The PDK used here is IHP SG13G2 with a modified .lib file: the timing, capacitance and power values were changed, while the .lef, .gds and wire RC files are unchanged. All results below are for the modified .lib, and differ from what the original PDK gives.

`src/rtl/change_dispenser_if.sv`:
```
// rtl/change_dispenser_if.sv - change request and coin hopper signals
interface change_dispenser_if;
  logic [2:0] quarter_out;
  logic       dollar_out;
  logic       coin_sensed;
  logic       quarter_eject;
  logic       dollar_eject;

  modport master (
    output quarter_out, dollar_out, coin_sensed,
    input  quarter_eject, dollar_eject
  );
  modport slave (
    input  quarter_out, dollar_out, coin_sensed,
    output quarter_eject, dollar_eject
  );
endinterface

```
`src/rtl/change_dispenser.sv`:
```
// rtl/change_dispenser.sv - request FIFO plus one-coin-at-a-time eject/sense FSM
// Optional CHANGE_TOTAL_EN adds total_dispensed (confirmed coins in quarter units).
module change_dispenser #(
  parameter int PULSE_CYCLES = 4,
  parameter int ACK_TIMEOUT  = 255,
  parameter int FIFO_DEPTH   = 2
) (
  input  logic clk,
  input  logic reset,
  change_dispenser_if.slave bus,
  output logic busy,
  output logic fault,
  output logic overflow
`ifdef CHANGE_TOTAL_EN
  ,
  output logic [7:0] total_dispensed
`endif
);

  typedef enum logic [2:0] {IDLE, LOAD, D_PULSE, D_WAIT, Q_PULSE, Q_WAIT, FAULT} state_t;

  localparam int CMAX = (PULSE_CYCLES > ACK_TIMEOUT) ? PULSE_CYCLES : ACK_TIMEOUT;
  localparam int CW   = $clog2(CMAX + 1);
  localparam int AW   = $clog2(FIFO_DEPTH);
  localparam logic [CW-1:0] PULSE_LAST = CW'(PULSE_CYCLES - 1);
  localparam logic [CW-1:0] WAIT_LAST  = CW'(ACK_TIMEOUT - 1);
  localparam logic [CW-1:0] CNT_ONE    = CW'(1);
  localparam logic [AW:0]   FIFO_FULL  = (AW + 1)'(FIFO_DEPTH);
  localparam logic [AW:0]   COUNT_ONE  = (AW + 1)'(1);
  localparam logic [AW-1:0] PTR_ONE    = AW'(1);

  state_t        state_q, state_d;
  logic [3:0]    mem_q [FIFO_DEPTH];
  logic [AW-1:0] wr_q, rd_q;
  logic [AW:0]   count_q;
  logic          dcnt_q, dcnt_d;
  logic [2:0]    qcnt_q, qcnt_d;
  logic [CW-1:0] cnt_q, cnt_d;
  logic          sensed_q, sensed_d;
  logic          qej_q, qej_d, dej_q, dej_d;
  logic          fault_q, fault_d, overflow_q, overflow_d;
  logic          req, push, pop, empty, full, pending;
  logic          in_pulse, in_wait, accept, dcnt_left;
  logic [2:0]    qcnt_left;
  logic [3:0]    head;

  assign req       = (bus.quarter_out != 3'd0) || bus.dollar_out;
  assign empty     = (count_q == '0);
  assign full      = (count_q == FIFO_FULL);
  assign pop       = (state_q == LOAD);
  assign push      = req && (!full || pop);
  // A push landing this cycle counts as pending so a request reaches LOAD one cycle later.
  assign pending   = !empty || push;
  assign head      = mem_q[rd_q];
  assign in_pulse  = (state_q == D_PULSE) || (state_q == Q_PULSE);
  assign in_wait   = (state_q == D_WAIT) || (state_q == Q_WAIT);
  assign accept    = in_wait && (bus.coin_sensed || sensed_q);
  assign dcnt_left = (state_q == D_WAIT) ? 1'b0 : dcnt_q;
  assign qcnt_left = (state_q == Q_WAIT) ? qcnt_q - 3'd1 : qcnt_q;

  always_ff @(posedge clk) begin
    if (push) mem_q[wr_q] <= {bus.dollar_out, bus.quarter_out};
  end

  always_ff @(posedge clk or negedge reset) begin
    if (!reset) begin
      wr_q    <= '0;
      rd_q    <= '0;
      count_q <= '0;
    end else begin
      if (push) wr_q <= wr_q + PTR_ONE;
      if (pop)  rd_q <= rd_q + PTR_ONE;
      case ({push, pop})
        2'b10:   count_q <= count_q + COUNT_ONE;
        2'b01:   count_q <= count_q - COUNT_ONE;
        default: count_q <= count_q;
      endcase
    end
  end

  always_ff @(posedge clk or negedge reset) begin
    if (!reset) begin
      state_q    <= IDLE;
      dcnt_q     <= 1'b0;
      qcnt_q     <= 3'd0;
      cnt_q      <= '0;
      sensed_q   <= 1'b0;
      qej_q      <= 1'b0;
      dej_q      <= 1'b0;
      fault_q    <= 1'b0;
      overflow_q <= 1'b0;
    end else begin
      state_q    <= state_d;
      dcnt_q     <= dcnt_d;
      qcnt_q     <= qcnt_d;
      cnt_q      <= cnt_d;
      sensed_q   <= sensed_d;
      qej_q      <= qej_d;
      dej_q      <= dej_d;
      fault_q    <= fault_d;
      overflow_q <= overflow_d;
    end
  end

  always_comb begin
    state_d = state_q;
    dcnt_d  = dcnt_q;
    qcnt_d  = qcnt_q;
    case (state_q)
      IDLE: if (pending) state_d = LOAD;
      LOAD: begin
        dcnt_d  = head[3];
        qcnt_d  = head[2:0];
        state_d = head[3] ? D_PULSE : Q_PULSE;
      end
      D_PULSE: if (cnt_q == PULSE_LAST) state_d = D_WAIT;
      Q_PULSE: if (cnt_q == PULSE_LAST) state_d = Q_WAIT;
      D_WAIT, Q_WAIT: begin
        if (accept) begin
          dcnt_d = dcnt_left;
          qcnt_d = qcnt_left;
          if (dcnt_left)              state_d = D_PULSE;
          else if (qcnt_left != 3'd0) state_d = Q_PULSE;
          else if (pending)           state_d = LOAD;
          else                        state_d = IDLE;
        end else if (cnt_q == WAIT_LAST) begin
          state_d = FAULT;
        end
      end
      FAULT:   state_d = FAULT;
      default: state_d = IDLE;
    endcase
  end

  always_comb begin
    qej_d      = (state_d == Q_PULSE);
    dej_d      = (state_d == D_PULSE);
    fault_d    = (state_d == FAULT);
    overflow_d = overflow_q || (req && full && !pop);
    // One latched sense per coin; it is consumed by the WAIT state that follows.
    sensed_d   = in_pulse && (sensed_q || bus.coin_sensed);
    cnt_d      = ((state_d == state_q) && (in_pulse || in_wait)) ? cnt_q + CNT_ONE : '0;
  end

  assign bus.quarter_eject = qej_q;
  assign bus.dollar_eject  = dej_q;
  assign fault             = fault_q;
  assign overflow          = overflow_q;
  assign busy              = (state_q != IDLE) || !empty;

`ifdef CHANGE_TOTAL_EN
  logic [7:0] total_q, total_d;
  logic [8:0] total_sum;

  assign total_sum = {1'b0, total_q} + ((state_q == D_WAIT) ? 9'd4 : 9'd1);

  always_comb begin
    total_d = total_q;
    if (accept) total_d = total_sum[8] ? 8'hFF : total_sum[7:0];
  end

  always_ff @(posedge clk or negedge reset) begin
    if (!reset) total_q <= 8'd0;
    else        total_q <= total_d;
  end

  assign total_dispensed = total_q;
`endif

endmodule

```
`src/flat_wrapper.sv`:
```
// flat-port wrapper written by rule: the top's interface ports become plain ports
module change_dispenser_flat 
#(
  parameter int PULSE_CYCLES = 4,
  parameter int ACK_TIMEOUT  = 255,
  parameter int FIFO_DEPTH   = 2
)
  (clk, reset, busy, fault, overflow, bus_quarter_out, bus_dollar_out, bus_coin_sensed, bus_quarter_eject, bus_dollar_eject);
  change_dispenser_if bus_i ();
  input  logic clk;
  input  logic reset;
  output logic busy;
  output logic fault;
  output logic overflow;
  input wire logic [$bits(bus_i.quarter_out)-1:0] bus_quarter_out;
  input wire logic [$bits(bus_i.dollar_out)-1:0] bus_dollar_out;
  input wire logic [$bits(bus_i.coin_sensed)-1:0] bus_coin_sensed;
  output wire logic [$bits(bus_i.quarter_eject)-1:0] bus_quarter_eject;
  output wire logic [$bits(bus_i.dollar_eject)-1:0] bus_dollar_eject;
  assign bus_i.quarter_out = bus_quarter_out;
  assign bus_i.dollar_out = bus_dollar_out;
  assign bus_i.coin_sensed = bus_coin_sensed;
  assign bus_quarter_eject = bus_i.quarter_eject;
  assign bus_dollar_eject = bus_i.dollar_eject;
  change_dispenser #(.PULSE_CYCLES(PULSE_CYCLES), .ACK_TIMEOUT(ACK_TIMEOUT), .FIFO_DEPTH(FIFO_DEPTH)) u_core (.clk(clk), .reset(reset), .bus(bus_i), .busy(busy), .fault(fault), .overflow(overflow));
endmodule
```
`config.mk`:
```
export PLATFORM = ihp-sg13g2
export DESIGN_NAME = change_dispenser_flat
export DESIGN_NICKNAME = d
export VERILOG_FILES = /design/src/rtl/change_dispenser_if.sv /design/src/rtl/change_dispenser.sv /design/src/flat_wrapper.sv
export SDC_FILE = /design/constraint.sdc
export NUM_CORES = 1
export LEC_CHECK = 0
export ABC_AREA = 1
export BUFFER_PORTS_ARGS = -buffer_cell sg13g2_buf_4
export CAP_MARGIN = 30
export CORE_MARGIN = 20
export CORE_UTILIZATION = 49
export DETAILED_ROUTE_END_ITERATION = 7
export LIB_FILES = /design/modified/sg13g2_stdcell_typ_1p20V_25C.lib
export PLACE_DENSITY = 0.69
export RECOVER_POWER = 100
export SETUP_SLACK_MARGIN = 0.05
export SLEW_MARGIN = 20
export SYNTH_ARGS = -nofsm -noshare
export SYNTH_HDL_FRONTEND = slang
export SYNTH_SLANG_ARGS = --single-unit
export TNS_END_PERCENT = 50
```
`constraint.sdc`:
```
create_clock -name clk -period 1.3 [get_ports clk]
set_input_delay 0.26 -clock clk [delete_from_list [all_inputs] [get_ports clk]]
set_output_delay 0.26 -clock clk [all_outputs]
set_load 0.01 [all_outputs]
```
`ihp-sg13g2_excerpts/config.mk`:
```
# Some lines of ihp-sg13g2/config.mk
# A value set with ?= is a default, which the design's own settings replace.
export DONT_USE_CELLS += \
sg13g2_lgcp_1 \
sg13g2_sighold \
sg13g2_slgcp_1 \
sg13g2_dfrbp_2
export IO_PLACER_V ?= Metal2
export IO_PLACER_H ?= Metal3
export CORE_MARGIN ?= 17.5
export PLACE_DENSITY ?= 0.65
export MIN_ROUTING_LAYER    ?= Metal2
export MAX_ROUTING_LAYER    ?= Metal5
```
`ihp-sg13g2_excerpts/tech.lef`:
```
# Some lines of ihp-sg13g2/lef/sg13g2_tech.lef
LAYER Metal1
  TYPE ROUTING ;
  DIRECTION HORIZONTAL ;
  PITCH 0.42 ;
  WIDTH 0.16 ;
END Metal1
LAYER Metal2
  TYPE ROUTING ;
  DIRECTION VERTICAL ;
  PITCH 0.48 ;
  WIDTH 0.20 ;
END Metal2
LAYER Metal3
  TYPE ROUTING ;
  DIRECTION HORIZONTAL ;
  PITCH 0.42 ;
  WIDTH 0.20 ;
END Metal3
LAYER Metal4
  TYPE ROUTING ;
  DIRECTION VERTICAL ;
  PITCH 0.48 ;
  WIDTH 0.20 ;
END Metal4
LAYER Metal5
  TYPE ROUTING ;
  DIRECTION HORIZONTAL ;
  PITCH 0.42 ;
  WIDTH 0.20 ;
END Metal5
# Some lines of ihp-sg13g2/lef/sg13g2_stdcell.lef
SITE CoreSite
  CLASS CORE ;
  SIZE 0.48 BY 3.78 ;
END CoreSite
```
`ihp-sg13g2_excerpts/setRC.tcl`:
```
# Some lines of ihp-sg13g2/setRC.tcl
# Resistance in kohm and capacitance in pF, per um of wire. Final timing uses extracted values instead.
set_layer_rc -layer Metal2 -resistance 2.53519E-03 -capacitance 1.69121E-04
set_layer_rc -layer Metal3 -resistance 1.54329E-03 -capacitance 1.82832E-04
set_layer_rc -layer Metal4 -resistance 6.31424E-04 -capacitance 1.66454E-04
set_layer_rc -layer Metal5 -resistance 6.84051E-04 -capacitance 8.57431E-05
set_wire_rc -signal -resistance 2.07259E-03 -capacitance 1.73072E-04
set_wire_rc -clock -resistance 2.48603E-03 -capacitance 1.44812E-04
```
`ihp-sg13g2_excerpts/modified/cells.lib`:
```
/* Modified .lib (not the original IHP SG13G2 values) */
/* Excerpt of the modified library that the flow read. It holds, for a selection of cell families,
   the type with the most total area after synthesis of the first run. It also covers part of the
   worst setup path after layout of the first run. Some of that path's arcs have their delay table,
   with only the index points near the path's slews and loads. The other tables are samples, cut to
   their first index points. Everything else is left out. */
/* /design/modified/sg13g2_stdcell_typ_1p20V_25C.lib (modified) */
library (sg13g2_stdcell_typ_1p20V_25C) {
  delay_model : table_lookup;
  capacitive_load_unit (1,pf);
  leakage_power_unit : "1pW";
  time_unit : "1ns";
  voltage_unit : "1V";
  input_threshold_pct_fall : 50;
  input_threshold_pct_rise : 50;
  nom_voltage : 1.2;
  output_threshold_pct_fall : 50;
  output_threshold_pct_rise : 50;
  slew_lower_threshold_pct_fall : 20;
  slew_lower_threshold_pct_rise : 20;
  slew_upper_threshold_pct_fall : 80;
  slew_upper_threshold_pct_rise : 80;
  power_lut_template (POWER_7x7ds1) {
    variable_1 : input_transition_time;
    variable_2 : total_output_net_capacitance;
  }
  lu_table_template (TIMING_DELAY_7x7ds1) {
    variable_1 : input_net_transition;
    variable_2 : total_output_net_capacitance;
  }
  power_lut_template (passive_POWER_7x1ds1) {
    variable_1 : input_transition_time;
  }
  cell (sg13g2_a21oi_1) {
    area : 9.072;
    cell_leakage_power : 117.911;
    pin (Y) {
      direction : "output";
      function : "!((A1*A2)+B1)";
      timing () {
        related_pin : "A1";
        timing_sense : negative_unate;
        timing_type : combinational;
        cell_rise (TIMING_DELAY_7x7ds1) {
          index_1 ("0.0186, 0.0966, 0.174");
          index_2 ("0.001, 0.0234, 0.039");
          values ( \
            "0.0609833, 0.232314, 0.349357", \
            "0.0944421, 0.274511, 0.392105", \
            "0.112758, 0.309988, 0.429078" \
          );
        }
      }
    }
    pin (A1) {
      direction : "input";
      capacitance : 0.00340573;
    }
    pin (A2) {
      direction : "input";
      capacitance : 0.00344592;
    }
    pin (B1) {
      direction : "input";
      capacitance : 0.00325247;
    }
  }
  cell (sg13g2_and2_1) {
    area : 9.072;
    cell_leakage_power : 272.468;
    pin (X) {
      direction : "output";
      function : "(A*B)";
      timing () {
        related_pin : "A";
        timing_sense : positive_unate;
        timing_type : combinational;
        cell_rise (TIMING_DELAY_7x7ds1) {
          index_1 ("0.0186, 0.0966");
          index_2 ("0.001, 0.0234");
          values ( \
            "0.0901646, 0.183712", \
            "0.133943, 0.228813" \
          );
        }
      }
    }
    pin (A) {
      direction : "input";
      capacitance : 0.0022883;
    }
    pin (B) {
      direction : "input";
      capacitance : 0.00228251;
    }
  }
  cell (sg13g2_buf_4) {
    area : 14.5152;
    cell_leakage_power : 624.105;
    pin (X) {
      direction : "output";
      function : "A";
    }
    pin (A) {
      direction : "input";
      capacitance : 0.00403534;
    }
  }
  cell (sg13g2_buf_8) {
    area : 23.5872;
    pin (X) {
      direction : "output";
      function : "A";
      timing () {
        related_pin : "A";
        timing_sense : positive_unate;
        timing_type : combinational;
        cell_fall (TIMING_DELAY_7x7ds1) {
          index_1 ("0.0186, 0.0966, 0.174");
          index_2 ("0.001, 0.1872, 0.312");
          values ( \
            "0.075649, 0.154301, 0.197162", \
            "0.120238, 0.200341, 0.243275", \
            "0.149924, 0.232625, 0.275576" \
          );
        }
      }
    }
    pin (A) {
      direction : "input";
      capacitance : 0.0093367;
    }
  }
  cell (sg13g2_dfrbpq_1) {
    area : 48.9888;
    cell_leakage_power : 612.619;
    pin (Q) {
      direction : "output";
      function : "IQ";
    }
    pin (CLK) {
      direction : "input";
      capacitance : 0.00252041;
      internal_power () {
        rise_power (passive_POWER_7x1ds1) {
          index_1 ("0.0186, 0.0966, 0.174");
          values ( \
            "0.00817463, 0.00788877, 0.00790831" \
          );
        }
      }
    }
    pin (D) {
      direction : "input";
      capacitance : 0.00129185;
    }
    pin (RESET_B) {
      direction : "input";
      capacitance : 0.00462886;
    }
    ff (IQ,IQN) {
      clear : "RESET_B'";
      clocked_on : "CLK";
      next_state : "D";
    }
  }
  cell (sg13g2_dfrbpq_2) {
    area : 50.8032;
    pin (Q) {
      direction : "output";
      function : "IQ";
      timing () {
        related_pin : "CLK";
        timing_sense : non_unate;
        timing_type : rising_edge;
        cell_fall (TIMING_DELAY_7x7ds1) {
          index_1 ("0.0186, 0.0966");
          index_2 ("0.001, 0.0468");
          values ( \
            "0.168464, 0.231461", \
            "0.206417, 0.269341" \
          );
        }
      }
    }
    pin (CLK) {
      direction : "input";
      capacitance : 0.00252894;
    }
    pin (D) {
      direction : "input";
      capacitance : 0.00129518;
    }
    pin (RESET_B) {
      direction : "input";
      capacitance : 0.00466896;
    }
    ff (IQ,IQN) {
      clear : "RESET_B'";
      clocked_on : "CLK";
      next_state : "D";
    }
  }
  cell (sg13g2_inv_1) {
    area : 5.4432;
    cell_leakage_power : 68.0435;
    pin (Y) {
      direction : "output";
      function : "!(A)";
    }
    pin (A) {
      direction : "input";
      capacitance : 0.00246601;
    }
  }
  cell (sg13g2_inv_8) {
    area : 18.144;
    pin (Y) {
      direction : "output";
      function : "!(A)";
      timing () {
        related_pin : "A";
        timing_sense : negative_unate;
        timing_type : combinational;
        cell_rise (TIMING_DELAY_7x7ds1) {
          index_1 ("0.0186, 0.0966");
          index_2 ("0.001, 0.1872");
          values ( \
            "0.0186181, 0.0964758", \
            "0.0342565, 0.144797" \
          );
        }
      }
    }
    pin (A) {
      direction : "input";
      capacitance : 0.0193076;
    }
  }
  cell (sg13g2_mux2_1) {
    area : 18.144;
    cell_leakage_power : 413.85;
    pin (X) {
      direction : "output";
      function : "(!S*A0)+(S*A1)";
      timing () {
        related_pin : "A0";
        timing_sense : positive_unate;
        timing_type : combinational;
        cell_rise (TIMING_DELAY_7x7ds1) {
          index_1 ("0.0186, 0.0966");
          index_2 ("0.001, 0.0234, 0.039");
          values ( \
            "0.0583219, 0.110455, 0.143224", \
            "0.0845385, 0.136917, 0.169757" \
          );
        }
      }
    }
    pin (A0) {
      direction : "input";
      capacitance : 0.00305861;
    }
    pin (A1) {
      direction : "input";
      capacitance : 0.00317307;
    }
    pin (S) {
      direction : "input";
      capacitance : 0.00555534;
    }
  }
  cell (sg13g2_nand2_1) {
    area : 7.2576;
    cell_leakage_power : 134.868;
    pin (Y) {
      direction : "output";
      function : "!(A*B)";
      internal_power () {
        related_pin : "B";
        rise_power (POWER_7x7ds1) {
          index_1 ("0.0186, 0.0966");
          index_2 ("0.001, 0.0234");
          values ( \
            "0.00268541, 0.00288852", \
            "0.0024754, 0.00270112" \
          );
        }
      }
    }
    pin (A) {
      direction : "input";
      capacitance : 0.00213559;
    }
    pin (B) {
      direction : "input";
      capacitance : 0.00220381;
    }
  }
  cell (sg13g2_nand2b_2) {
    area : 14.5152;
    pin (Y) {
      direction : "output";
      function : "!(!A_N*B)";
      timing () {
        related_pin : "A_N";
        timing_sense : positive_unate;
        timing_type : combinational;
        cell_fall (TIMING_DELAY_7x7ds1) {
          index_1 ("0.0186, 0.0966");
          index_2 ("0.001, 0.0468");
          values ( \
            "0.0791608, 0.176939", \
            "0.115044, 0.213033" \
          );
        }
      }
    }
    pin (A_N) {
      direction : "input";
      capacitance : 0.00162776;
    }
    pin (B) {
      direction : "input";
      capacitance : 0.00415559;
    }
  }
  cell (sg13g2_nand3_1) {
    area : 9.072;
    pin (Y) {
      direction : "output";
      function : "!(A*B*C)";
      timing () {
        related_pin : "A";
        timing_sense : negative_unate;
        timing_type : combinational;
        cell_fall (TIMING_DELAY_7x7ds1) {
          index_1 ("0.0186, 0.0966, 0.174");
          index_2 ("0.001, 0.0234");
          values ( \
            "0.0412938, 0.169428", \
            "0.0652554, 0.204056", \
            "0.0804952, 0.237189" \
          );
        }
      }
    }
    pin (A) {
      direction : "input";
      capacitance : 0.00213103;
    }
    pin (B) {
      direction : "input";
      capacitance : 0.00222702;
    }
    pin (C) {
      direction : "input";
      capacitance : 0.00220459;
    }
  }
  cell (sg13g2_nor2_1) {
    area : 7.2576;
    cell_leakage_power : 85.4112;
    pin (Y) {
      direction : "output";
      function : "!(A+B)";
      timing () {
        related_pin : "A";
        timing_sense : negative_unate;
        timing_type : combinational;
        cell_rise (TIMING_DELAY_7x7ds1) {
          index_1 ("0.0186, 0.0966");
          index_2 ("0.001, 0.0234");
          values ( \
            "0.0356557, 0.146979", \
            "0.055769, 0.173434" \
          );
        }
      }
      internal_power () {
        related_pin : "B";
        rise_power (POWER_7x7ds1) {
          index_1 ("0.0186, 0.0966");
          index_2 ("0.001, 0.0234");
          values ( \
            "0.00300584, 0.00356805", \
            "0.00289359, 0.00322721" \
          );
        }
      }
    }
    pin (A) {
      direction : "input";
      capacitance : 0.0026758;
    }
    pin (B) {
      direction : "input";
      capacitance : 0.00256877;
    }
  }
  cell (sg13g2_o21ai_1) {
    area : 9.072;
    cell_leakage_power : 264.678;
    pin (Y) {
      direction : "output";
      function : "!((A1+A2)*B1)";
      timing () {
        related_pin : "A1";
        timing_sense : negative_unate;
        timing_type : combinational;
        cell_rise (TIMING_DELAY_7x7ds1) {
          index_1 ("0.0186, 0.0966, 0.174");
          index_2 ("0.001, 0.0234, 0.039");
          values ( \
            "0.0568153, 0.190083, 0.281336", \
            "0.0810461, 0.217627, 0.309121", \
            "0.0968014, 0.2412, 0.333029" \
          );
        }
      }
    }
    pin (A1) {
      direction : "input";
      capacitance : 0.00249495;
    }
    pin (A2) {
      direction : "input";
      capacitance : 0.00247204;
    }
    pin (B1) {
      direction : "input";
      capacitance : 0.00237513;
    }
  }
  cell (sg13g2_tiehi) {
    area : 7.2576;
    cell_leakage_power : 122.519;
    pin (L_HI) {
      direction : "output";
      function : "1";
    }
  }
  cell (sg13g2_xnor2_1) {
    area : 14.5152;
    cell_leakage_power : 393.429;
    pin (Y) {
      direction : "output";
      function : "!(A^B)";
      timing () {
        related_pin : "A";
        timing_sense : non_unate;
        timing_type : combinational;
        cell_rise (TIMING_DELAY_7x7ds1) {
          index_1 ("0.0186, 0.0966");
          index_2 ("0.001, 0.0234");
          values ( \
            "0.041341, 0.141675", \
            "0.0622727, 0.166123" \
          );
        }
      }
    }
    pin (A) {
      direction : "input";
      capacitance : 0.00556557;
    }
    pin (B) {
      direction : "input";
      capacitance : 0.00503743;
    }
  }
}
```
(results with the modified .lib)
Word-level counts from Yosys, hierarchy flattened

Memories as Yosys holds them, arrays and structs flattened.
Cells that the tools add are included.

Register bits: 24
Memories: 1
Input bits: 7
Output and inout port bits: 5
Bits in writable memories: 8

Add/subtract/negate cells: 6
Muxes and demuxes: 20
Reduce and logical (&&, ||, !) cells: 27
Eq/ne operators: 16

Memories:

| name         | words | bits a word | read ports | clocked after Yosys merged registers in | write ports | RTL line               | text |
|---|---|---|---|---|---|---|---|
| u_core.mem_q | 2     | 4           | 1          | 0                                       | 1           | change_dispenser.sv:33 | `logic [3:0] mem_q [FIFO_DEPTH];` |

Operators with widths:

| cell                                                                  | number |
|---|---|
| 3-bit 2-to-1 mux                                                      | 10 |
| 3-bit one-hot mux with 6 select lines                                 | 1 |
| 3-bit equality test, second input constant                            | 5 |
| 3-bit by 2-bit equality test with 1-bit output, second input constant | 3 |
| 1-bit logical OR                                                      | 9 |
| 3-bit nonzero test                                                    | 3 |
| 8-bit by 1-bit adder with 8-bit output, second input constant         | 1 |
| 8-bit by 2-bit equality test with 1-bit output, second input constant | 1 |
| 8-bit equality test, second input constant                            | 1 |
| 8-bit 2-to-1 mux                                                      | 1 |
| 1-bit logical AND                                                     | 6 |
| 3-bit one-hot mux with 2 select lines                                 | 1 |
| 1-bit 2-to-1 mux                                                      | 5 |
| 2-bit equality test, second input constant                            | 2 |
| 2-bit one-hot mux with 2 select lines                                 | 1 |
| 2-bit nonzero test                                                    | 2 |
| 3-bit by 1-bit equality test with 1-bit output, second input constant | 1 |
| 3-bit equality test                                                   | 1 |
| 1-bit zero test                                                       | 3 |
| 3-bit zero test                                                       | 1 |
| 3-bit by 1-bit subtractor with 3-bit output, second input constant    | 1 |
| 1-bit adder, second input constant                                    | 2 |
| 2-bit by 1-bit adder with 2-bit output, second input constant         | 1 |
| 2-bit by 1-bit equality test with 1-bit output, second input constant | 1 |
| 6 further kinds                                                       | 6 |

Longest topological paths before layout

Gate-level depths: netlist of the first run.

Word-level depth: 13
Depth in mapped cells: 14

Least setup slack after synthesis of the first run

Ideal clock, no wire load.

Path kind: register to register
Start point: reg u_core.state_q[0]
End point: reg u_core.cnt_q[1]
Slack: 274 ps
Clock period less this slack: 1026 ps
Buffers on the path: 1
Data arrival time: 904 ps
Stages on the path, launching flop included: 13
Setup time: 122 ps
Cell sequence: dfrbpq_1 -> nand3_1 -> buf_4 -> xnor2_1 -> nor2b_1 -> nand2_1 -> nand2_2 -> nand2_2 -> nand3_1 -> nand2_1 -> nor2_1 -> nand2_2 -> nor2b_1

Cells in the longest elaborated chain, start to end: 12
Elaborated cells on any way between the ends: 30
Classes of those cells: 7 x eq/ne; 12 x mux; 11 x reduce/logical

RTL lines:

| item                                           | RTL line                                        | text |
|---|---|---|
| start, declared                                | change_dispenser.sv:32                          | `state_t state_q, state_d;` |
| start signal, assigned                         | change_dispenser.sv:93                          | `state_q <= state_d;` |
| 3-bit by 1-bit equality test with 1-bit output | change_dispenser.sv:50, change_dispenser.sv:109 |  |
| 1-bit logical OR                               | change_dispenser.sv:51                          | `assign push = req && (!full \|\| pop);` |
| 1-bit logical AND                              | change_dispenser.sv:51                          |  |
| 1-bit logical OR                               | change_dispenser.sv:53                          | `assign pending = !empty \|\| push;` |
| 1-bit 2-to-1 mux                               | change_dispenser.sv:124                         | `else if (pending) state_d = LOAD;` |
| 3-bit 2-to-1 mux                               | change_dispenser.sv:123                         | `else if (qcnt_left != 3'd0) state_d = Q_PULSE;` |
| 3-bit 2-to-1 mux                               | change_dispenser.sv:122                         | `if (dcnt_left) state_d = D_PULSE;` |
| 3-bit 2-to-1 mux                               | change_dispenser.sv:119                         | `if (accept) begin` |
| 3-bit one-hot mux with 6 select lines          | change_dispenser.sv:109                         | `case (state_q)` |
| 3-bit equality test                            | change_dispenser.sv:142                         | `cnt_d = ((state_d == state_q) && (in_pulse \|\| in_wait)) ? cnt_q + CNT_ONE : '0;` |
| 1-bit logical AND *                            | change_dispenser.sv:142                         |  |
| 8-bit 2-to-1 mux *                             | change_dispenser.sv:142                         |  |
| named net u_core.cnt_d[1]                      | change_dispenser.sv:38                          | `logic [CW-1:0] cnt_q, cnt_d;` |
| end signal, assigned                           | change_dispenser.sv:96                          | `cnt_q <= cnt_d;` |
| end, declared                                  | change_dispenser.sv:38                          |  |

Mark *: on every way through the listed nets, which the timed path passes. The rest lies on a longest branch.
A chain may end at the register's enable or synchronous reset.

Final worst setup path of the first run

Start point: reg u_core.state_q[2]
End point: out busy

Cells in the longest elaborated chain, start to end: 2

RTL lines:

| item               | RTL line                | text |
|---|---|---|
| 3-bit nonzero test | change_dispenser.sv:149 | `assign busy = (state_q != IDLE) \|\| !empty;` |
| 1-bit logical OR   | change_dispenser.sv:149 |  |
| end, declared      | flat_wrapper.sv:12      | `output logic busy;` |

Every way passes these cells.

Use of the excerpt's cells after synthesis of the first run

Cells by type:

| library cell                  | number | area of all instances (sq um) |
|---|---|---|
| dfrbpq_1                      | 32     | 1567.6 |
| nand2_1                       | 38     | 275.8 |
| nor2_1                        | 24     | 174.2 |
| o21ai_1                       | 18     | 163.3 |
| xnor2_1                       | 8      | 116.1 |
| inv_1                         | 19     | 103.4 |
| nand3_1                       | 9      | 81.6 |
| a21oi_1                       | 2      | 18.1 |
| mux2_1                        | 1      | 18.1 |
| buf_4                         | 1      | 14.5 |
| and2_1                        | 1      | 9.1 |
| tiehi                         | 1      | 7.3 |
| types not in the excerpt (14) | 48     | 498.9 |
| all cells                     | 202    | 3048.2 |

Worst setup path after layout of the first run, arc by arc

With extracted wires. A load is pins plus wire; the timer also models wire resistance, so a delay can differ from the table's value at that load.

Path kind: register to output
Clock arrival at the launching flip-flop: 0.2727 ns

Arcs:

| library cell | arc      | edges        | wire delay to the input (ns) | input slew (ns) | load (pF) | arc delay (ns) | arrival at the output (ns) |
|---|---|---|---|---|---|---|---|
| dfrbpq_2     | CLK -> Q | rise -> fall | 0.0000                       | 0.0430          | 0.0276    | 0.2166         | 0.4893 |
| buf_8        | A -> X   | fall -> fall | 0.0004                       | 0.0553          | 0.0365    | 0.1117         | 0.6014 |
| inv_8        | A -> Y   | fall -> rise | 0.0002                       | 0.0353          | 0.0135    | 0.0276         | 0.6292 |
| nand3_1      | A -> Y   | rise -> fall | 0.0002                       | 0.0199          | 0.0094    | 0.0898         | 0.7192 |
| nand2b_2     | A_N -> Y | fall -> fall | 0.0002                       | 0.0949          | 0.0119    | 0.1374         | 0.8568 |
| buf_8        | A -> X   | fall -> fall | 0.0002                       | 0.0511          | 0.0124    | 0.0991         | 0.9561 |

Data arrival time: 0.9562 ns
Data required time: 1.0400 ns
Slack: 0.0838 ns

(results with the modified .lib)
==> results of run 1 <==
==> stage by stage <==
| stage | hold WS [ns] | util, % | instance area [µm²] |
|---|---|---|---|
| 2_1_floorplan | 0.250 | - | 3100 |
| 3_3_place_gp | 0.262 | 55.6 | 3290 |
| 3_5_place_dp | 0.268 | 55.6 | 3290 |
| 4_1_cts | 0.172 | 58.0 | 3430 |
| 5_1_grt | 0.172 | 59.4 | 3510 |
| 6_report | 0.181 | 59.4 | 3510 |
==> area by class of cell <==
type                    count  area share, %
clock buffers               9           3.72
inverters                  24           4.44
multi-input cells         144           37.7
flip-flops and latches     32           44.8
tie cells                   8           1.65
repair buffers             25           7.74
==> synth_stat cells (2+ instances only) <==
cell type,number
nor2_2,2
xnor2_1,8
inv_2,4
nor2_1,24
dfrbpq_1,32
xor2_1,5
nor3_1,7
nand3_1,9
nand2_1,38
nor2b_1,11
nand2_2,7
inv_1,19
o21ai_1,18
nand2b_1,4
nor4_1,2
a21oi_1,2
==> worst paths after layout <==
check	startpoint	end	slack, ns	cells after the start
setup / recovery	u_core.state_q[2]	busy	0.08	5
max in group asynchronous	reset	u_core.state_q[1]	0.69	2
hold reg to reg	u_core.mem_q[1][2]	u_core.mem_q[1][2]	0.28	2
min in group asynchronous	reset	u_core.bus.dollar_eject	0.27	1
setup reg to reg	u_core.state_q[1]	u_core.cnt_q[2]	0.12	13
hold / removal	bus_quarter_out[1]	u_core.mem_q[1][1]	0.18	3
==> power by group through the flow <==
stage	logic, W	registers [W]	clock network [W]
after floorplan	0.000885	0.00147	0
after CTS	0.00121	0.00148	0.000547
after global routing	0.00149	0.00151	0.000586
after detailed placement	0.00119	0.00149	0
after global placement	0.00115	0.00148	0
final	0.00132	0.00148	0.000537
==> layout by cell type (no fill, tap or decap), types with 4 or more instances in the layout <==
cell,instances
nand2_1,38
dfrbpq_1,29
nor2_1,23
inv_1,18
o21ai_1,18
buf_1,15
buf_4,14
nor2b_1,11
nand3_1,9
xnor2_1,8
tiehi,8
nor3_1,7
nand2_2,7
xor2_1,5
inv_2,4
==> metal layers <==
metal	global-route usage (%)	part of all wire, %
Metal3	8.18	43
Metal2	12.8	54
Metal5	0	0
Metal4	0	2.6
==> registers in the layout, indices dropped and copies added (netlist names), 2 cells and up <==
name / flops
u_core.state_q: 3
u_core.qcnt_q: 3
u_core.mem_q: 8
u_core.cnt_q: 8
u_core.count_q: 2
==> critical path: stages, from the launching register on <==
cell and delay [ns]:
dfrbpq_2 0.22, buf_8 0.11, inv_8 0.03, nand3_1 0.09, nand2b_2 0.14, buf_8 0.10
==> repair_timing <==
action / CTS / global route
pin swaps: 1 / 4
resized for setup: 2 / 12
gates cloned: 0 / 0
setup buffers: 1 / 7
hold buffers: 0 / 0
setup endpoints to repair: 1 / 18
==> cells by family after synthesis <==
logic type	count (synthesis)
AND/OR/NAND/NOR	107
flip-flops	32
XOR/XNOR	13
buffers and inverters	25
AO/OA/AOI/OAI	23
other	1
multiplexers	1
==> results.toml, run 1 <==
[finish]
area_growth_pct = 15.3
fin_nets = 251
multiInputGateArea_um2 = 1320
n_fill_cell = 317
finalNonFillerCells = 242
diodes = 0
drive_gt1_share_pct = 15.7
seq_area_um2 = 1570

[synth]
synth-simple-area-share_pct = 29.2
ys_types = 26
synth_top_area_share_pct = 51.4
synth.area.top_cells = "dfrbpq_1 (51%), nand2_1 (9.0%), nor2_1 (5.7%)"
synthCells = 202
yosysSeqAreaShare_pct = 51.4
synth_top_cell_by_area = "dfrbpq_1"
synth_area_um2 = 3050
synth_seq_cells = 32
syn_avg_cell_area_um2 = 15.1
synth-xor-area-share_pct = 6.19
yosys-mux-area-fraction_pct = 0.595
synth_compound_area_share_pct = 7.20
synth_comb_area_leader = "simple AND/OR/NAND/NOR gates"
synth_flop_cell = "dfrbpq_1"
yosys_warnings = 1

[drt]
wl_metal4_um = 125
drt_first_iter_violations = 58
drt-vias-per-instance = 5.67
firstDrtPassIters = 4
num_vias = 1371
drc = 0
antenna_left = 0
wl_metal3_um = 2090
wl_per_cell_um = 19.9
wl_metal2_um = 2600
finalWirelength_um = 4820

[clock_tree]
path_clk_slew_ns = 0.04
clock_latency_ns = 0.28
cts_root_buf = "buf_4"
cts.path.max_buffers = 2
clkSinkCount = 32
htreeDepth = 3
cts_tree = "built"
cts_buffers = 9

[placed_design]
dp_slack_ns = 0.0749
gp_congestion = 0.491
post-place-cells = 225
port_buffers = 11
dp.final_hpwl_um = 3530

[global_routing]
antenna_found_initial = 0
gr-total-overflow = 0
globalRouteTotalUtil_pct = 5.10
grt_pass1_wl_um = 7860
grt_max_degree = 9
grt_pass1_vias = 1394

[pwr]
combPwrFrac_pct = 39.5
switching_share_pct = 30.7
seqPwrFrac_pct = 44.4
p_leak_nw = 322
p_total_w = 0.00334
clkPwrFrac_pct = 16.1
ir_drop_uv = 9860
p_per_area_nw_per_um2 = 950
p_int_w = 0.00232
p_switching_w = 0.00102

[flow_run]
max_cap_violations = 0

[setup_path]
critPathLaunchType = "register"
worst_ep_required_time_ns = 1.04
endpoint_kind = "primary output"
crit_fanout = 4
critical_path_class = "register to primary output"
cp.arrival_ns = 0.96

[die]
rows = 20
tapCellCount = 0
core_region_area_um2 = 5910
die_h_um = 119
die_area_um2 = 14100
initial_core_util_pct = 51.5
io_pins = 12
die_x_um = 119

[timing]
slew_viol_final = 0
setup_ws_ns = 0.0838
rsz0062_at_grt = "yes"
drv_fanout = 0
clock.fmax_mhz = 822
tns_ns = 0
period_share_pct = 93.6
worst_pin_slew_ns = 0.252
finalSetupViolations = 0
hold_viol = 0
slew_headroom_pct = 90.0
skew_ns = 0.00735
fin_crit_ns = 1.22

[outcome]
status = "finished, final reports clean"

[worst_hold_path]
hp-class = "input port to register"
Power figures use the tool's default switching activity.
==> run 2, diff against run 1 <==
--- a/config.mk
+++ b/config.mk
@@ -8,7 +8,6 @@
 export ABC_AREA = 1
 export BUFFER_PORTS_ARGS = -buffer_cell sg13g2_buf_4
 export CAP_MARGIN = 30
-export CORE_MARGIN = 20
 export CORE_UTILIZATION = 49
 export DETAILED_ROUTE_END_ITERATION = 7
 export LIB_FILES = /design/modified/sg13g2_stdcell_typ_1p20V_25C.lib
(results with the modified .lib)
==> run 2 against run 1 <==
Net effect: hold slack got worse by 0.00092 ns; clock skew decreased by 0.0034 ns; die area decreased by 8.2%; utilization decreased by 0.95 points; maximum frequency increased by 4.2%; register-to-register slack about the same; clock power about the same; via count decreased by 2.8%.
==> results.toml, run 2 (synthesis gave the netlist of run 1 again) <==
[timing]
skew_ns = 0.00396
worst_pin_slew_ns = 0.239
hold_slack_ns = 0.180
clock.fmax_mhz = 857
drv_fanout = 0
fin_crit_ns = 1.17
slew_headroom_pct = 90.5
rsz0062_at_grt = "yes"
finalSetupViolations = 0
hold_viol = 0
slew_viol_final = 0
period_share_pct = 89.8
tns_ns = 0

[pwr]
p_int_w = 0.00225
seqPwrFrac_pct = 45.7
p_per_area_nw_per_um2 = 937
switching_share_pct = 30.5
ir_drop_uv = 8560
combPwrFrac_pct = 37.8
p_leak_nw = 327
clkPwrFrac_pct = 16.5
p_switching_w = 0.000988
p_total_w = 0.00324

[clock_tree]
cts_buffers = 9
ctsHoldBuffers = 0
clock_latency_ns = 0.28
cts.path.max_buffers = 2
htreeDepth = 3
path_clk_slew_ns = 0.05
cts_tree = "built"
clkSinkCount = 32
cts_root_buf = "buf_4"

[drt]
finalWirelength_um = 4580
wl_per_cell_um = 19.2
drc = 0
num_vias = 1332
antenna_left = 0
drt_first_iter_violations = 76
wl_metal2_um = 2450
drt-vias-per-instance = 5.57
wl_metal3_um = 2060
wl_metal4_um = 59
firstDrtPassIters = 4

[die]
die_h_um = 114
die_area_um2 = 13000
core_region_area_um2 = 5910
tapCellCount = 0
initial_core_util_pct = 51.5
die_x_um = 114
rows = 20
io_pins = 12

[finish]
drive_gt1_share_pct = 15.5
area_growth_pct = 13.5
mostFrequentLayoutCell = "nand2_1"
top_regs = "u_core.cnt_q (8), u_core.mem_q (8)"
fin_nets = 248
n_fill_cell = 330
diodes = 0
mostFrequentLayoutCells = "nand2_1 (38), dfrbpq_1 (29), nor2_1 (23), inv_1 (18), o21ai_1 (18)"
finalNonFillerCells = 239

[setup_path]
critical_path_class = "register to register"
slowest_delay_ns = 0.22
crit_path_frequent_cell = "nand2_1"
endpoint_kind = "register"
crit_fanout = 8
cp.arrival_ns = 1.32
cp_slowest_cell = "dfrbpq_2"
crit_chain = "inv_4 > nand3_1 > xnor2_1 > nand2_1 > nand2_1 > nand2_2 > nand2_1 > nand2_1 > inv_1 > nand2_2 > nand2_1 > nand2_2 > nor2b_1"
critPathLaunchType = "register"
worst_ep_required_time_ns = 1.45

[global_routing]
gr-total-overflow = 0
globalRouteTotalUtil_pct = 5.47
grt_max_degree = 9
grt_pass1_vias = 1322
antenna_found_initial = 0
grt_pass1_wl_um = 7550

[flow_run]
max_cap_violations = 0

[placed_design]
gp_congestion = 0.466
port_buffers = 11
dp.final_hpwl_um = 3590
post-place-cells = 224

[worst_hold_path]
hp-class = "input port to register"

[outcome]
status = "finished, final reports clean"
==> run 2: per-layer routing <==
metal,global-route usage [%],up-vias,share of wire [%]
Metal3,8.82,14,45
Metal4,0,2,1.3
Metal2,13.6,583,54
Metal5,0,-,0.087
Metal1,-,733,-
==> run 2: layout make-up <==
cell class                 count  area (µm²)  area share, %
clock buffer                   9         131           3.78
inverter                      24         145           4.20
multi-input combinational    144        1330           38.4
sequential                    32        1570           45.5
tie                            8        58.1           1.68
timing repair buffer          22         225           6.51
==> run 2: timing repair <==
item	in CTS	in global routing
gates cloned	0	0
setup buffers	0	6
gates resized for setup	1	7
pin swaps	0	6
endpoints found under the setup margin	1	13
==> run 2: power by group through the flow <==
stage	sequential, W	clock [W]	combinational, W
2_1_floorplan	0.00147	0	0.000885
3_3_place_gp	0.00148	0	0.00114
3_5_place_dp	0.00149	0	0.00119
4_1_cts	0.00148	0.000552	0.00119
5_1_grt	0.00151	0.000588	0.00139
6_report	0.00148	0.000535	0.00122
==> run 2: through the flow <==
step | worst slack, ns | instance area [µm²] | util (%)
after floorplan | 0.274 | 3100 | -
after global placement | 0.126 | 3280 | 55.5
after detailed placement | 0.0631 | 3280 | 55.5
after CTS | 0.0659 | 3410 | 57.7
after global routing | 0.0225 | 3460 | 58.5
final | 0.133 | 3460 | 58.5
==> run 2: worst max-delay path: cells and delay by family (launching register included) <==
kind	cells	cell delay, ns
simple gates	10	0.62
flops	1	0.22
xor+xnor	1	0.10
buf+inv	2	0.09
==> run 2: path summary, 6_finish.rpt <==
check	startpoint	to	slack [ns]	cells after the start
max in group asynchronous	reset	u_core.dcnt_q	0.70	2
max reg2reg	u_core.state_q[1]	u_core.cnt_q[7]	0.13	13
min	bus_quarter_out[1]	u_core.mem_q[0][1]	0.18	3
min reg2reg	u_core.mem_q[1][0]	u_core.mem_q[1][0]	0.27	2
max	u_core.state_q[1]	u_core.cnt_q[7]	0.13	13
min in group asynchronous	reset	u_core.bus.quarter_eject	0.27	1
==> run 3, diff against run 2 <==
--- a/config.mk
+++ b/config.mk
@@ -7,15 +7,14 @@
 export LEC_CHECK = 0
 export ABC_AREA = 1
 export BUFFER_PORTS_ARGS = -buffer_cell sg13g2_buf_4
-export CAP_MARGIN = 30
-export CORE_UTILIZATION = 49
+export CORE_UTILIZATION = 40
 export DETAILED_ROUTE_END_ITERATION = 7
 export LIB_FILES = /design/modified/sg13g2_stdcell_typ_1p20V_25C.lib
-export PLACE_DENSITY = 0.69
+export PLACE_DENSITY = 0.58
 export RECOVER_POWER = 100
 export SETUP_SLACK_MARGIN = 0.05
 export SLEW_MARGIN = 20
 export SYNTH_ARGS = -nofsm -noshare
 export SYNTH_HDL_FRONTEND = slang
 export SYNTH_SLANG_ARGS = --single-unit
-export TNS_END_PERCENT = 50
+export TNS_END_PERCENT = 30
(results with the modified .lib)
==> run 3 against run 2 <==
Net effect: combinational power up 12%; wire length up 2.6%; sequential share of layout area down 1.3 points; largest power group unchanged; highest routed layer is now Metal4.
==> results.toml, run 3 (synthesis gave the netlist of run 1 again) <==
[die]
rows = 22
tapCellCount = 0
die_x_um = 122
core_region_area_um2 = 7220
die_area_um2 = 15000
initial_core_util_pct = 42.2
die_h_um = 122
io_pins = 12

[drt]
wl_per_cell_um = 19.1
drt_first_iter_violations = 28
drc = 0
finalWirelength_um = 4700
firstDrtPassIters = 4
antenna_left = 0
drt-vias-per-instance = 5.46
num_vias = 1343

[setup_path]
cp_slowest_cell = "dfrbpq_2"
crit_fanout = 4
slowest_delay_ns = 0.21
critPathLaunchType = "register"
worst_ep_required_time_ns = 1.04
cp.arrival_ns = 0.97
critical-path-top-delay-family = "buffers and inverters"
ff2ff_path_depth = 12
endpoint_kind = "primary output"
critical_path_class = "register to primary output"
critical_path_buf_inv_count = 3
reg2reg_slack_ns = 0.07
crit_chain = "buf_8 > inv_2 > nand3_1 > nand2b_1 > buf_4"
r2r-end = "u_core.cnt_q[2]"
r2r_start = "u_core.state_q[2]"

[timing]
period_share_pct = 94.6
drv_fanout = 0
hold_viol = 0
slew_headroom_pct = 90.0
clock.fmax_mhz = 813
finalSetupViolations = 0
slew_viol_final = 0
fin_crit_ns = 1.23
worst_pin_slew_ns = 0.252
skew_ns = 0.00588
rsz0062_at_grt = "yes"
tns_ns = 0

[global_routing]
gr-total-overflow = 0
grt_max_degree = 9
globalRouteTotalUtil_pct = 4.90
grt_pass1_vias = 1399
antenna_found_initial = 0
grt_pass1_wl_um = 7700

[pwr]
p_per_area_nw_per_um2 = 946
combPwrFrac_pct = 40.5
ir_drop_uv = 13300
switching_share_pct = 30.2
seqPwrFrac_pct = 43.7
p_switching_w = 0.00102
p_leak_nw = 482
clkPwrFrac_pct = 15.8
p_int_w = 0.00235

[finish]
fin_nets = 255
top_regs = "u_core.cnt_q (8), u_core.mem_q (8)"
mostFrequentLayoutCells = "nand2_1 (35), dfrbpq_1 (29), nor2_1 (20), inv_1 (18), o21ai_1 (18)"
finalNonFillerCells = 246
mostFrequentLayoutCell = "nand2_1"
diodes = 0
area_growth_pct = 16.8
fin_util_pct = 49.3
drive_gt1_share_pct = 18.7

[worst_hold_path]
hold_path_end = "u_core.mem_q[1][2]"
hold_path.startpoint = "bus_quarter_out[2]"
hp-class = "input port to register"
min_delay_path_depth = 3

[clock_tree]
ctsHoldBuffers = 0
cts_root_buf = "buf_4"
cts_tree = "built"
cts.path.max_buffers = 2
clock_latency_ns = 0.28
cts_buffers = 9
path_clk_slew_ns = 0.04
clkSinkCount = 32
htreeDepth = 3

[placed_design]
gp_congestion = 0.449
post-place-cells = 226
dp.final_hpwl_um = 3470
port_buffers = 11

[flow_run]
max_cap_violations = 0

[outcome]
status = "finished, final reports clean"
-- run 3: layout make-up --
cell class	instances	area [µm²]
repair buffers	29	303
clock buffers	9	131
flip-flops and latches	32	1570
multi-input cells	144	1350
inverters	24	149
fillers	440	3660
tie cells	8	58.1
-- run 3: per-layer routing --
| layer | vias to the layer above | part of all wire [%] | global-route usage [%] | routed length, µm |
|---|---|---|---|---|
| Metal5 | - | 0 | 0 | 0 |
| Metal4 | 0 | 0.72 | 0 | 34 |
| Metal3 | 6 | 46 | 8.42 | 2150 |
| Metal2 | 589 | 53 | 11.5 | 2510 |
| Metal1 | 748 | - | - | - |
-- run 3: worst max path at each step --
| stage | from | slack [ns] | cells after the start | endpoint |
|---|---|---|---|---|
| floorplan | u_core.state_q[0] | 0.27 | 12 | u_core.cnt_q[1] |
| global placement | bus_coin_sensed | 0.05 | 14 | u_core.cnt_q[2] |
| detailed placement | bus_coin_sensed | 0.04 | 14 | u_core.cnt_q[4] |
| CTS | u_core.state_q[2] | 0.05 | 5 | busy |
| global route | u_core.state_q[2] | -0.04 | 12 | u_core.cnt_q[2] |
| finish | u_core.state_q[2] | 0.07 | 5 | busy |
-- run 3: power by group through the flow --
stage          combinational [W]  clock, W  sequential (W)
2_1_floorplan           0.000885         0         0.00147
3_3_place_gp             0.00119         0         0.00149
3_5_place_dp             0.00119         0         0.00149
4_1_cts                  0.00125  0.000551         0.00147
5_1_grt                  0.00155  0.000594         0.00151
6_report                 0.00137  0.000531         0.00147
-- run 3: repair_timing --
item | 4_1_cts | 5_1_grt
setup buffers | 4 | 7
setup endpoints to repair | 1 | 13
gates resized for setup | 4 | 13
gates cloned | 0 | 0
pin swaps | 1 | 9
-- run 3: worst register-to-register path, stage by stage (launching register included) --
cell and delay (ns):
dfrbpq_2 0.22, buf_2 0.11, xor2_1 0.11, nand3_1 0.13, nor2_2 0.08, nand2_2 0.06, nand2_2 0.03, nand2_2 0.04
nand3_1 0.05, nand2_2 0.05, nor2_2 0.05, nand2_2 0.11, nor2b_1 0.06
-- run 3: stage by stage --
stage	total power (W)	cell area, µm²	setup WS [ns]	hold slack (ns)
floorplan	0.00236	3100	0.274	0.250
global placement	0.00268	3300	0.0482	0.263
detailed placement	0.00267	3300	0.0447	0.264
CTS	0.00328	3480	0.0526	0.165
global route	0.00365	3560	-0.0353	0.149
finish	0.00337	3560	0.0706	0.175
